`config.mk`:
```
export PLATFORM = asap7
export DESIGN_NAME = lsu_mem_ctrl
export DESIGN_NICKNAME = d
export VERILOG_FILES = /design/src/rtl/lsu_mem_ctrl.sv
export SDC_FILE = /design/constraint.sdc
export NUM_CORES = 1
export LEC_CHECK = 0
export BUFFER_PORTS_ARGS = -buffer_cell BUFx2_ASAP7_75t_R
export CAP_MARGIN = 40
export CORE_MARGIN = 1
export CORE_UTILIZATION = 51
export CORNER = BC
export CTS_CLUSTER_DIAMETER = 30
export DETAILED_ROUTE_END_ITERATION = 7
export GPL_TIMING_DRIVEN = 1
export MAX_ROUTING_LAYER = M5
export PLACE_DENSITY = 0.94
export SLEW_MARGIN = 20
export SYNTH_ARGS = -nofsm -noshare
export SYNTH_HDL_FRONTEND = slang
export SYNTH_SLANG_ARGS = --single-unit
```
`constraint.sdc`:
```
# times in ps, capacitances in fF
create_clock -name clk -period 210 [get_ports clk]
set_input_delay 31.5 -clock clk [delete_from_list [all_inputs] [get_ports clk]]
set_output_delay 31.5 -clock clk [all_outputs]
set_load 2 [all_outputs]
```
`src/rtl/lsu_mem_ctrl.sv`:
```
// Load/store unit memory-side controller: accepts one access at a time, issues it to memory,
// returns a one-cycle completion. Optional LSU_TIMEOUT_EN adds a load-response watchdog.
module lsu_mem_ctrl #(
  parameter int unsigned TIMEOUT_CYCLES = 16
) (
  input  logic        clk,
  input  logic        rst_n,
  input  logic        req_valid,
  output logic        req_ready,
  input  logic        req_we,
  input  logic [2:0]  req_type,
  input  logic [31:0] req_addr,
  input  logic [31:0] req_wdata,
  output logic        mem_req,
  input  logic        mem_gnt,
  output logic        mem_we,
  output logic [31:0] mem_addr,
  output logic [3:0]  mem_be,
  output logic [31:0] mem_wdata,
  input  logic        mem_rvalid,
  input  logic [31:0] mem_rdata,
  output logic        rsp_valid,
  output logic [31:0] rsp_rdata,
  output logic [2:0]  rsp_load_type,
  output logic [1:0]  rsp_offset,
  output logic        rsp_err,
  output logic        busy
);

  localparam logic [1:0] StIdle  = 2'd0;
  localparam logic [1:0] StIssue = 2'd1;
  localparam logic [1:0] StWaitR = 2'd2;
  localparam logic [1:0] StResp  = 2'd3;

  localparam logic [2:0] TypeB  = 3'b000;
  localparam logic [2:0] TypeH  = 3'b001;
  localparam logic [2:0] TypeW  = 3'b010;
  localparam logic [2:0] TypeBu = 3'b011;
  localparam logic [2:0] TypeHu = 3'b100;

  if (TIMEOUT_CYCLES < 2 || TIMEOUT_CYCLES > 255) begin : gen_bad_timeout
    $error("TIMEOUT_CYCLES must be in 2..255");
  end

  logic [1:0]  state_q, state_d;
  logic        we_q;
  logic [2:0]  type_q;
  logic [31:0] addr_q, wdata_q;
  logic [31:0] rdata_q, rdata_d;
  logic        err_q, err_d;
  logic        illegal;
  logic        accept;
  logic        tmo_hit;

  assign accept = req_valid & req_ready;

  always_comb begin
    illegal = 1'b0;
    case (req_type)
      TypeB:   illegal = 1'b0;
      TypeBu:  illegal = req_we;
      TypeH:   illegal = req_addr[0];
      TypeHu:  illegal = req_addr[0] | req_we;
      TypeW:   illegal = |req_addr[1:0];
      default: illegal = 1'b1;
    endcase
  end

`ifdef LSU_TIMEOUT_EN
  logic [7:0] tmo_q;

  // Held at zero outside WAIT_R, so it starts from zero on every entry.
  always_ff @(posedge clk or negedge rst_n) begin
    if (!rst_n) begin
      tmo_q <= 8'd0;
    end else if (state_q != StWaitR) begin
      tmo_q <= 8'd0;
    end else begin
      tmo_q <= tmo_q + 8'd1;
    end
  end

  assign tmo_hit = (tmo_q == 8'(TIMEOUT_CYCLES - 1));
`else
  assign tmo_hit = 1'b0;
`endif

  always_comb begin
    state_d = state_q;
    rdata_d = rdata_q;
    err_d   = err_q;
    case (state_q)
      StIdle: begin
        if (req_valid) begin
          rdata_d = 32'd0;
          err_d   = illegal;
          state_d = illegal ? StResp : StIssue;
        end
      end
      StIssue: begin
        if (mem_gnt) state_d = we_q ? StResp : StWaitR;
      end
      StWaitR: begin
        if (mem_rvalid) begin
          rdata_d = mem_rdata;
          state_d = StResp;
        end else if (tmo_hit) begin
          err_d   = 1'b1;
          state_d = StResp;
        end
      end
      default: state_d = StIdle;
    endcase
  end

  always_ff @(posedge clk or negedge rst_n) begin
    if (!rst_n) begin
      state_q <= StIdle;
      rdata_q <= 32'd0;
      err_q   <= 1'b0;
    end else begin
      state_q <= state_d;
      rdata_q <= rdata_d;
      err_q   <= err_d;
    end
  end

  always_ff @(posedge clk or negedge rst_n) begin
    if (!rst_n) begin
      we_q    <= 1'b0;
      type_q  <= 3'd0;
      addr_q  <= 32'd0;
      wdata_q <= 32'd0;
    end else if (accept) begin
      we_q    <= req_we;
      type_q  <= req_type;
      addr_q  <= req_addr;
      wdata_q <= req_wdata;
    end
  end

  assign req_ready = (state_q == StIdle);
  assign busy      = ~req_ready;
  assign mem_req   = (state_q == StIssue);
  assign mem_we    = mem_req & we_q;
  assign mem_addr  = {addr_q[31:2], 2'b00};

  always_comb begin
    mem_be = 4'b0000;
    if (mem_req) begin
      case (type_q)
        TypeW:         mem_be = 4'b1111;
        TypeH, TypeHu: mem_be = 4'b0011 << addr_q[1:0];
        TypeB, TypeBu: mem_be = 4'b0001 << addr_q[1:0];
        default:       mem_be = 4'b0000;
      endcase
    end
  end

  always_comb begin
    case (type_q)
      TypeB:   mem_wdata = {4{wdata_q[7:0]}};
      TypeH:   mem_wdata = {2{wdata_q[15:0]}};
      default: mem_wdata = wdata_q;
    endcase
  end

  assign rsp_valid     = (state_q == StResp);
  assign rsp_rdata     = rdata_q;
  assign rsp_load_type = type_q;
  assign rsp_offset    = addr_q[1:0];
  assign rsp_err       = err_q;

endmodule

```
# After elaboration in Yosys (flattened, before gate mapping)
# Cells that the tools add are included.
totals:
  reg_bits: 103
  in_bits: 105
  out_inout_bits: 111
classes:
  n_eq_ne: 14
  shifts: 2
  mux: 13
  bitwise_logic: 4
  reduce_logical: 10
op_table:
  columns: ["operator", "count"]
  rows:
  - ["one-hot mux 32 bit (2 select lines)", 2]
  - ["two-way mux 32 bit", 2]
  - ["== test 3 x 2 -> 1 bit, second input constant", 4]
  - ["one-hot mux 4 bit (3 select lines)", 1]
  - ["two-way mux 2 bit", 4]
  - ["== test 3 x 1 -> 1 bit, second input constant", 2]
  - ["== test 3 bit, second input constant", 2]
  - ["logical NOT 3 bit", 2]
  - ["one-hot mux 2 bit (3 select lines)", 1]
  - ["AND reduction 3 bit", 2]
  - ["OR reduction 2 bit", 3]
  - ["one-hot mux 1 bit (5 select lines)", 1]
  - ["== test 2 bit, second input constant", 2]
  - ["two-way mux 4 bit", 1]
  - ["!= test 2 bit, second input constant", 2]
  - ["left shift 1 x 2 -> 4 bit, first input constant", 1]
  - ["left shift 2 x 2 -> 4 bit, first input constant", 1]
  - ["AND 1 bit", 2]
  - ["== test 2 x 1 -> 1 bit, second input constant", 1]
  - ["logical NOT 2 bit", 1]
  - ["!= test 2 x 1 -> 1 bit, second input constant", 1]
  - ["AND reduction 2 bit", 1]
  - ["nonzero test 2 bit", 1]
  - ["two-way mux 1 bit", 1]
  - ["2 further kinds", 2]

# Longest topological paths before layout
# Gate-level depths: netlist (run 1).
logic_depth:
  ltp_word: 5
  ltp_mapped: 6
  mapped_depth_nobuf: 4

# Worst setup path after synthesis (run 1)
# No wires, ideal clock.
synth_path:
  kind: "register -> output"
  from: "register type_q[1], in the netlist rsp_load_type[1]"
  to: "output port mem_wdata[27]"
  arrival_ps: 143.6
  required_time_ps: 178.5
  path_slack_ps: 34.9
  path_stages_with_launch: 5
  n_path_buf: 1
  path_cell_list: "DFFASRHQNx1 -> AND2x2 -> BUFx4f -> OA211x2 -> AO21x1"
synth_between:
  elab_chain_len: 2
  word_cells_on_any_way: 3
  classes_between: "eq/ne (1); mux (1); reduce/logical (1)"
synth_lines:
  columns: ["item", "line", "source"]
  rows:
  - ["start, declared", "47", "logic [2:0] type_q;"]
  - ["start signal, assigned", "136", "type_q <= req_type;"]
  - ["== test 3 x 1 -> 1 bit or logical NOT 3 bit (tied branches)", "161", "case (type_q)"]
  - ["one-hot mux 32 bit (2 select lines) *", "161", null]
  - ["end, declared", "19", "output logic [31:0] mem_wdata,"]
# Every way passes the cells marked *; elsewhere a longest branch is shown, timed or not.

# Worst setup path in the final report (run 1)
layout_path:
  from: "register type_q[0], in the netlist rsp_load_type[0]"
  to: "output port mem_be[2]"
layout_between:
  elab_chain_len: 4
  word_cells_on_any_way: 9
  classes_between: "eq/ne (4); mux (2); reduce/logical (3)"
layout_lines:
  columns: ["item", "line", "source"]
  rows:
  - ["== test 3 x 2 -> 1 bit, or another cell as far along", "151", "case (type_q)"]
  - ["OR reduction 2 bit", "151", null]
  - ["one-hot mux 4 bit (3 select lines) *", "151", null]
  - ["two-way mux 4 bit *", "150", "if (mem_req) begin"]
  - ["end, declared", "18", "output logic [3:0] mem_be,"]
# Marks and branches as above.

==> results.toml, run 1 <==
[outcome]
status = "finished with violations"
violations = "negative setup slack"

[setup_path]
worstPathRequired_ps = 179
arrival_ps = 199
regToRegSetupSlack_ps = 12
path_max_fanout = 8
reg2reg_to = "rsp_rdata[4]$_DFFE_PN0P_"
r2r-start = "state_q[1]$_DFFE_PN0P_"
startpoint_type = "register"
r2r_cells = 5
path_class = "register to output port"
end_kind = "output port"

[floorplanning]
fp.dieArea_um2 = 196
die_y_um = 14.0
core-area_um2 = 142
io_pins = 216
start_util_pct = 51.9
die_x_um = 14.0
rows = 44

[place]
io_buffers = 213
routabilityCongestion = 0.623
dpl.hpwl_mm = 1.32
post-place-ws_ps = 16.4

[sta]
finalSetupTns_ps = -422
layout_setup_ws_ps = -20.0
finalClockSkew_ps = 2.70
rsz0062_at_grt = "yes"
period_share_pct = 110
worst_pin_slew_ps = 99.6
hold_viol_final = 0
holdWs_ps = 4.47
max_freq_mhz = 4350
final_max_slew_viol_count = 0
setup_viol = 28
slew_headroom_pct = 68.9
layout_min_cycle_time_ps = 230

[hold_path]
hold_path_end = "wdata_q[11]$_DFFE_PN0P_"
worstHoldStart = "req_wdata[11]"
hold_path_class = "input pin to register"
hold-path-cell-count = 3

[pwr]
finalPower_w = 0.00431
ir_drop_mv = 9.47
power.share.clock_pct = 10.5
netSwitchingFraction_pct = 37.5
cell_internal_pwr_w = 0.00269
comb_power_share_pct = 58.4
p_seq_share_pct = 31.1
switching_power_w = 0.00162
p_per_area_nw_per_um2 = 42300
power_leakage_nw = 48.6

[clock_network]
worstSkewPairLatency_ps = 48
numCtsBuffers = 9
clock_path_buffers = 2
clk_pin_slew_ps = 22
cts_root_buf = "BUFx4"
tritoncts = "built"
cts.sinks = 103
htree_levels = 3

[grt]
track_usage_pct = 14.3
grt_max_degree = 47
grt_util_m2_pct = 23.9
top_usage_layer = "M2"
grt_overflow = 0
grt_pass1_wl_mm = 2.74
grt_pass1_vias = 5651
m4_usage_pct = 4.74
use_m3_pct = 20.8

[yosys]
syn_area_um2 = 73.6
seq_area_frac_synth_pct = 53.1
ys_types = 27
ys.warnings.count = 1
syn_avg_cell_area_um2 = 0.145
synth_seq_cells = 103
syn-instance-count = 508

[cells_and_area]
area_growth_syn_to_layout_pct = 38.3
fin_util_pct = 71.7
layout_commonest_cell = "BUFx2"
n_antenna_cell = 0
drive_gt1_share_pct = 49.9
nets = 974
mostFrequentLayoutCells = "BUFx2, DFFASRHQNx1, TIEHIx1"

[route]
first_iter_violations = 169
vias = 5972
dr.pass1.iters = 3
ant_nets = 0
drc = 0
routedWlPerCell_um = 1.86
viasPerCell = 6.21
routed_wl_mm = 1.79

[job]
maxCapViolCount = 0
## worst max path at each step
stage	slack, ps	start	end
after floorplan	35	rsp_load_type[1]$_DFFE_PN0P_	mem_wdata[27]
after global routing	-28	rsp_load_type[0]$_DFFE_PN0P_	mem_be[2]
after global placement	18	rsp_load_type[1]$_DFFE_PN0P_	mem_wdata[10]
after CTS	-21	rsp_load_type[0]$_DFFE_PN0P_	mem_be[2]
final	-20	rsp_load_type[0]$_DFFE_PN0P_	mem_be[2]
after detailed placement	16	rsp_load_type[1]$_DFFE_PN0P_	mem_wdata[10]
## power by group through the flow
stage          clock (W)  sequential, W  combinational, W
2_1_floorplan          0        0.00133           0.00168
3_3_place_gp           0        0.00135           0.00222
3_5_place_dp           0        0.00136           0.00224
4_1_cts         0.000451        0.00133           0.00245
5_1_grt         0.000473        0.00136           0.00261
6_report        0.000451        0.00134           0.00251
## cell type report
cell class / count / area [um2]
repair buffers: 286 / 22.4
inverters: 96 / 4.30
clock inverters: 3 / 0.277
flip-flops and latches: 103 / 39.0
well taps: 88 / 2.57
multi-input cells: 268 / 26.9
fillers: 637 / 40.1
tie cells: 105 / 4.59
clock buffers: 13 / 1.63
## metrics by stage
step / std cells / area, um2
6_report: 962 / 102
5_1_grt: 962 / 102
4_1_cts: 955 / 101
3_5_place_dp: 888 / 94.0
3_3_place_gp: 888 / 94.0
2_1_floorplan: 611 / 78.1
## sequential cells by signal, summed over array words and instances, names as in the netlist
name / flops
wdata_q: 32
rsp_err: 1
state_q: 2
rsp_rdata: 32
addr_q: 32
we_q: 1
rsp_load_type: 3
## per-layer routing
metal  vias up  wire length [um]
M2        3064               580
M7           -                 0
M4         132               252
M5           0               123
M1        2225                 -
M6           0                 0
M3         551               832
## synth_stat cells
cell type	count	area, um2
DFFASRHQNx1	103	39.0
INVx1	94	4.11
AO21x1	71	6.21
AND2x2	66	5.77
AO22x1	33	4.33
OA21x2	23	2.35
BUFx2	21	1.53
AO21x2	20	2.04
NAND2x1	19	1.66
BUFx6f	12	1.75
NOR2x1	9	0.787
AND3x1	8	0.700
OA211x2	8	0.933
BUFx3	4	0.350
AND3x4	2	0.408
AO32x1	2	0.233
BUFx4f	2	0.233
NAND2x2	2	0.292
INVx2	1	0.0583
INVx4	1	0.0875
NOR2x2	1	0.146
OA33x2	1	0.146
OAI21x1	1	0.117
OR2x2	1	0.0875
OR3x1	1	0.0875
TIEHIx1	1	0.0437
TIELOx1	1	0.0437
## timing repair
| action | CTS | global route |
|---|---|---|
| setup endpoints to repair | 28 | 28 |
| cloned | 2 | 3 |
| pin swaps | 4 | 4 |
| hold buffers | 42 | 0 |
| setup buffers | 7 | 4 |
| resized for setup | 45 | 6 |
| hold endpoints to repair | 64 | 0 |
## logic make-up after synthesis
| group | after synthesis | share of synthesized area [%] |
|---|---|---|
| buffers and inverters | 135 | 11.0 |
| flip-flops | 103 | 53.1 |
| AND/OR/NAND/NOR | 109 | 13.5 |
| other | 2 | 0.119 |
| AO/OA/AOI/OAI | 159 | 22.2 |
## critical path: stages (launching register included)
cell and delay [ps]:
DFFASRHQNx1 55, BUFx10 25, AO21x1 16, AO32x1 22, OA21x2 17, BUFx3 14
Power figures use the tool's default switching activity.
==> run 2, diff against run 1 <==
--- a/config.mk
+++ b/config.mk
@@ -5,6 +5,7 @@
 export SDC_FILE = /design/constraint.sdc
 export NUM_CORES = 1
 export LEC_CHECK = 0
+export ABC_AREA = 1
 export BUFFER_PORTS_ARGS = -buffer_cell BUFx2_ASAP7_75t_R
 export CAP_MARGIN = 40
 export CORE_MARGIN = 1
==> run 2 against run 1 <==
  * The run still ends with negative setup slack unresolved
  * Critical path type unchanged
  * Worst hold slack lost 1.1 ps
  * Critical endpoint is now mem_wdata[24]
  * Fmax grew 0.59%
  * Wire length grew 0.39%
  * Core utilization grew 1.5 points
==> results.toml, run 2 <==
[sta]
finalSetupTns_ps = -303
layout_setup_ws_ps = -18.7
worst_pin_slew_ps = 95.4
layout_min_cycle_time_ps = 229
setup_viol = 23
rsz0062_at_grt = "yes"
slew_headroom_pct = 70.2
max_freq_mhz = 4370
period_share_pct = 109
final_max_slew_viol_count = 0
hold_viol_final = 0
finalClockSkew_ps = 2.79

[setup_path]
startpoint_type = "register"
path_max_fanout = 8
arrival_ps = 197
cp_slowest_cell = "DFFASRHQNx1"
worstPathRequired_ps = 179
path_class = "register to output port"
cp_cell_sequence = "AND2x6, NAND2x2, BUFx6f, NOR2x1, NOR2x1, OAI21x1, BUFx2"
crit_path_frequent_cell = "NOR2x1"
end_kind = "output port"
cp_slowest_stage_delay_ps = 46

[pwr]
p_per_area_nw_per_um2 = 40800
power_leakage_nw = 46.8
ir_drop_mv = 8.78
finalPower_w = 0.00430

[yosys]
yosysTopAreaCell = "DFFASRHQNx1"
ys_types = 27
synth_ff_type = "DFFASRHQNx1"
synth-adder-area-share_pct = 0
ys.warnings.count = 1
synth_top_cells_by_count = "DFFASRHQNx1, NOR2x1, INVx1"
syn-instance-count = 508
syn_area_um2 = 75.1
async_flop_share_pct = 100
synth_most_common_cell = "DFFASRHQNx1"
synth_comb_area_leader = "compound AO/OA/AOI/OAI gates"
synth_xor_xnor_area_share_pct = 0
seq_area_frac_synth_pct = 52.0
yosys.area_share.simple_pct = 16.0
synth-compound-area-share_pct = 20.4
synth_top_area_share_pct = 52.0
syn_avg_cell_area_um2 = 0.148
synth_seq_cells = 103
ys_top_cells_by_area = "DFFASRHQNx1, NOR2x1, AO21x2, AO22x1, INVx1"

[place]
dpl.hpwl_mm = 1.28
io_buffers = 213
routabilityCongestion = 0.627

[grt]
track_usage_pct = 14.7
grt_pass1_vias = 6026
grt_pass1_wl_mm = 2.85
grt_max_degree = 50
grt_overflow = 0

[cells_and_area]
mostFrequentLayoutCells = "BUFx2, DFFASRHQNx1, TIEHIx1"
nets = 1028
area_growth_syn_to_layout_pct = 40.1
layout_commonest_cell = "BUFx2"
n_antenna_cell = 0
fillers = 587
drive_gt1_share_pct = 44.9

[route]
routedWlPerCell_um = 1.77
dr.pass1.iters = 4
routed_wl_mm = 1.80
wl_m3_um = 847
viasPerCell = 5.96
first_iter_violations = 128
vias = 6046
wl_m4_um = 266
ant_nets = 0
drc = 0
wl_m2_um = 580

[clock_network]
clk_pin_slew_ps = 18
cts_root_buf = "BUFx4"
numCtsBuffers = 9
htree_levels = 3
tritoncts = "built"
worstSkewPairLatency_ps = 48
cts.sinks = 103
clock_path_buffers = 2

[floorplanning]
io_pins = 216
fp.dieArea_um2 = 200
die_y_um = 14.1
rows = 44
start_util_pct = 52.3
core-area_um2 = 144
die_x_um = 14.1

[job]
maxCapViolCount = 0

[hold_path]
hold_path_class = "input pin to register"

[outcome]
violations = "negative setup slack"
status = "finished with violations"
## run 2: changes by cell type after synthesis, sizes merged, moves of 2 or more
cell   previous run  this run
AND2             66         3
AO21             91        85
AO32              2         0
AOI21             0        10
INV              96        94
NAND2            21         7
NOR2             10       101
NOR3              0         5
OA21             23         0
OA211             8         0
OAI21             1        14
## run 2: metal layers
layer | GRT usage [%] | part of all wire (%) | vias up
M7 | - | 0 | -
M6 | - | 0 | 0
M5 | 4.58 | 5.7 | 0
M4 | 4.73 | 15 | 108
M3 | 22.7 | 47 | 529
M2 | 23.4 | 32 | 3099
M1 | - | - | 2310
## run 2: cells by family (layout without fill, tap and decap cells)
| group | count (synthesis) | after routing |
|---|---|---|
| AOI/OAI and AO/OA | 142 | 142 |
| buffers and inverters | 132 | 447 |
| and+or+nand+nor | 129 | 129 |
| DFF | 103 | 103 |
| other | 2 | 105 |
## run 2: area by class of cell
cell class	count	area, um2	area share (%)
Tap cell	88	2.57	2.44
Tie cell	105	4.59	4.36
Multi-Input combinational cell	271	27.5	26.2
Sequential cell	103	39.0	37.1
Clock buffer	14	1.65	1.57
Inverter	94	4.17	3.96
Timing Repair Buffer	339	25.7	24.4
## run 2: power breakdown
part	switching, W	internal, W	leakage, nW	total, W
logic	0.00124	0.00120	33.8	0.00244
clock network	0.000220	0.000190	1.30	0.000410
registers	0.000252	0.00120	11.7	0.00145
## run 2: critical path: cells and delay by family, from the launching register on
family                 cells  cell delay, ps
and+or+nand+nor            4              59
DFF                        1              46
buffers and inverters      2              32
AOI/OAI and AO/OA          1               8
## run 2: timing repair
| action | 4_1_cts | 5_1_grt |
|---|---|---|
| pin swaps | 3 | 1 |
| gates cloned | 0 | 0 |
| resized for setup | 10 | 0 |
| endpoints found under the setup margin | 25 | 27 |
| setup buffers | 10 | 0 |
| hold endpoints to repair | 120 | 1 |
| hold buffers | 99 | 1 |
## run 2: final timing paths
kind,from,end,slack (ps),cells after the start
worst max register to register,state_q[0]$_DFFE_PN0P_,rsp_rdata[25]$_DFFE_PN0P_,14,4
max in group asynchronous,rst_n,addr_q[13]$_DFFE_PN0P_,138,3
worst min-delay path,req_type[0],rsp_load_type[0]$_DFFE_PN0P_,3,2
min in group asynchronous,rst_n,wdata_q[24]$_DFFE_PN0P_,4,2
worst min register to register,rsp_rdata[5]$_DFFE_PN0P_,rsp_rdata[5]$_DFFE_PN0P_,47,2
worst max-delay path,rsp_load_type[2]$_DFFE_PN0P_,mem_wdata[24],-19,7
## run 2: stage by stage
step / util [%] / hold slack, ps / setup slack (ps) / cell area [um2] / instances
4_1_cts: 73.2 / 0.713 / -18.1 / 105 / 1013
6_report: 73.2 / 3.40 / -18.7 / 105 / 1014
3_3_place_gp: 66.2 / 46.1 / 19.0 / 95.1 / 890
2_1_floorplan: - / 14.6 / 25.3 / 79.6 / 611
3_5_place_dp: 66.2 / 46.0 / 16.0 / 95.1 / 890
5_1_grt: 73.2 / 0.245 / -27.4 / 105 / 1014
==> run 3, diff against run 2 <==
--- a/config.mk
+++ b/config.mk
@@ -16,6 +16,8 @@
 export GPL_TIMING_DRIVEN = 1
 export MAX_ROUTING_LAYER = M5
 export PLACE_DENSITY = 0.94
+export RECOVER_POWER = 50
+export SKIP_LAST_GASP = 1
 export SLEW_MARGIN = 20
 export SYNTH_ARGS = -nofsm -noshare
 export SYNTH_HDL_FRONTEND = slang
==> run 3 against run 2 <==
  * Worst setup slack improved by 0.29 ps
  * Global-route usage increased by 0.12 points
  * The flow still finishes with violations (negative setup slack)
  * Cell area decreased by 0.33%
  * Count of clock-buffer cells in the layout unchanged
  * Highest routed layer unchanged
  * Sequential power about the same
  * Largest cell class unchanged
  * First-iteration DRC count decreased by 9.4%
  * Critical path depth unchanged
  * Critical endpoint unchanged
  * Via count decreased by 0.35%
  * Largest power group unchanged
==> results.toml, run 3 (synthesized netlist as in run 2, its figures left out) <==
[sta]
rsz0062_at_grt = "yes"
finalSetupTns_ps = -307
final_max_slew_viol_count = 0
finalClockSkew_ps = 2.87
layout_min_cycle_time_ps = 228
layout_setup_ws_ps = -18.4
max_freq_mhz = 4380
hold_viol_final = 0
worst_pin_slew_ps = 155
slew_headroom_pct = 51.6
setup_viol = 23
period_share_pct = 109

[clock_network]
tritoncts = "built"
cts_root_buf = "BUFx4"
clock_path_buffers = 2
numCtsBuffers = 9
cts.sinks = 103
clk_pin_slew_ps = 21
htree_levels = 3
worstSkewPairLatency_ps = 48

[setup_path]
reg2reg_to = "rsp_rdata[25]$_DFFE_PN0P_"
path_class = "register to output port"
r2r-start = "state_q[0]$_DFFE_PN0P_"
arrival_ps = 197
worstPathRequired_ps = 179
startpoint_type = "register"
end_kind = "output port"
path_max_fanout = 8
regToRegSetupSlack_ps = 13
r2r_cells = 4

[floorplanning]
core-area_um2 = 144
io_pins = 216
rows = 44
die_y_um = 14.1
fp.dieArea_um2 = 200
die_x_um = 14.1
start_util_pct = 52.3

[route]
wl_m3_um = 867
routedWlPerCell_um = 1.79
ant_nets = 0
vias = 6025
wl_m2_um = 588
routed_wl_mm = 1.81
wl_m4_um = 260
first_iter_violations = 116
dr.pass1.iters = 4
drc = 0
viasPerCell = 5.94

[grt]
grt_max_degree = 50
grt_pass1_vias = 6039
grt_overflow = 0
track_usage_pct = 14.8
grt_pass1_wl_mm = 2.86

[place]
post_dp_cell_area_um2 = 95.1
dpl.hpwl_mm = 1.28
post-place-ws_ps = 16.0
io_buffers = 213
routabilityCongestion = 0.627

[cells_and_area]
finalInstanceArea_um2 = 105
area_growth_syn_to_layout_pct = 39.6
drive_gt1_share_pct = 45.0
nets = 1029
layout_commonest_cell = "BUFx2"
mostFrequentLayoutCells = "BUFx2, DFFASRHQNx1, TIEHIx1"
n_antenna_cell = 0

[job]
maxCapViolCount = 0

[hold_path]
hold_path_class = "input pin to async pin"

[outcome]
status = "finished with violations"
violations = "negative setup slack"

[pwr]
ir_drop_mv = 8.77
p_per_area_nw_per_um2 = 41000
power_leakage_nw = 46.4
[run 3: metrics by stage]
step / cells / util [%] / hold WS, ps / power [W]
after CTS: 1013 / 73.2 / 0.713 / 0.00428
after floorplan: 611 / - / 14.6 / 0.00320
after detailed placement: 890 / 66.2 / 46.0 / 0.00375
after global placement: 890 / 66.2 / 46.1 / 0.00372
after global routing: 1015 / 73.0 / -0.949 / 0.00444
final: 1015 / 73.0 / 0.119 / 0.00430
[run 3: routing by layer]
metal / track usage (%) / part of all wire, %
M3: 22.9 / 48
M5: 4.58 / 5.2
M4: 4.73 / 14
M7: - / 0
M6: - / 0
M2: 23.5 / 32
[run 3: what timing repair did]
action | CTS | global route
pin swaps | 3 | 2
setup endpoints to repair | 25 | 27
cloned | 0 | 0
hold endpoints to repair | 120 | 2
setup buffers | 10 | 0
hold buffers | 99 | 2
gates resized for setup | 8 | 1
[run 3: worst max-delay path by stage]
stage,start,cells past startpoint,to
3_5_place_dp,rsp_load_type[1]$_DFFE_PN0P_,6,mem_wdata[26]
6_report,rsp_load_type[2]$_DFFE_PN0P_,7,mem_wdata[24]
3_3_place_gp,rsp_load_type[1]$_DFFE_PN0P_,6,mem_wdata[25]
5_1_grt,rsp_load_type[2]$_DFFE_PN0P_,7,mem_wdata[24]
2_1_floorplan,rsp_load_type[1]$_DFFE_PN0P_,6,mem_wdata[27]
4_1_cts,rsp_load_type[2]$_DFFE_PN0P_,7,mem_wdata[24]
[run 3: worst max-delay path, cell delays in order (launching register included)]
cell	delay (ps)
DFFASRHQNx1	47
AND2x6	24
NAND2x2	11
BUFx6f	16
NOR2x1	12
NOR2x1	12
OAI21x1	8
BUFx2	16
[run 3: area by class of cell]
cell class / count / area [um2]
Multi-Input combinational cell: 271 / 27.5
Inverter: 94 / 4.17
Fill cell: 589 / 38.8
Timing Repair Buffer: 340 / 25.3
Tie cell: 105 / 4.59
Sequential cell: 103 / 39.0
Clock buffer: 14 / 1.65
Tap cell: 88 / 2.57
[run 3: power by group]
part	leakage [nW]	internal (W)	switching (W)	total (W)
Sequential	11.7	0.00120	0.000252	0.00145
Combinational	33.4	0.00119	0.00124	0.00244
Clock	1.30	0.000190	0.000220	0.000410
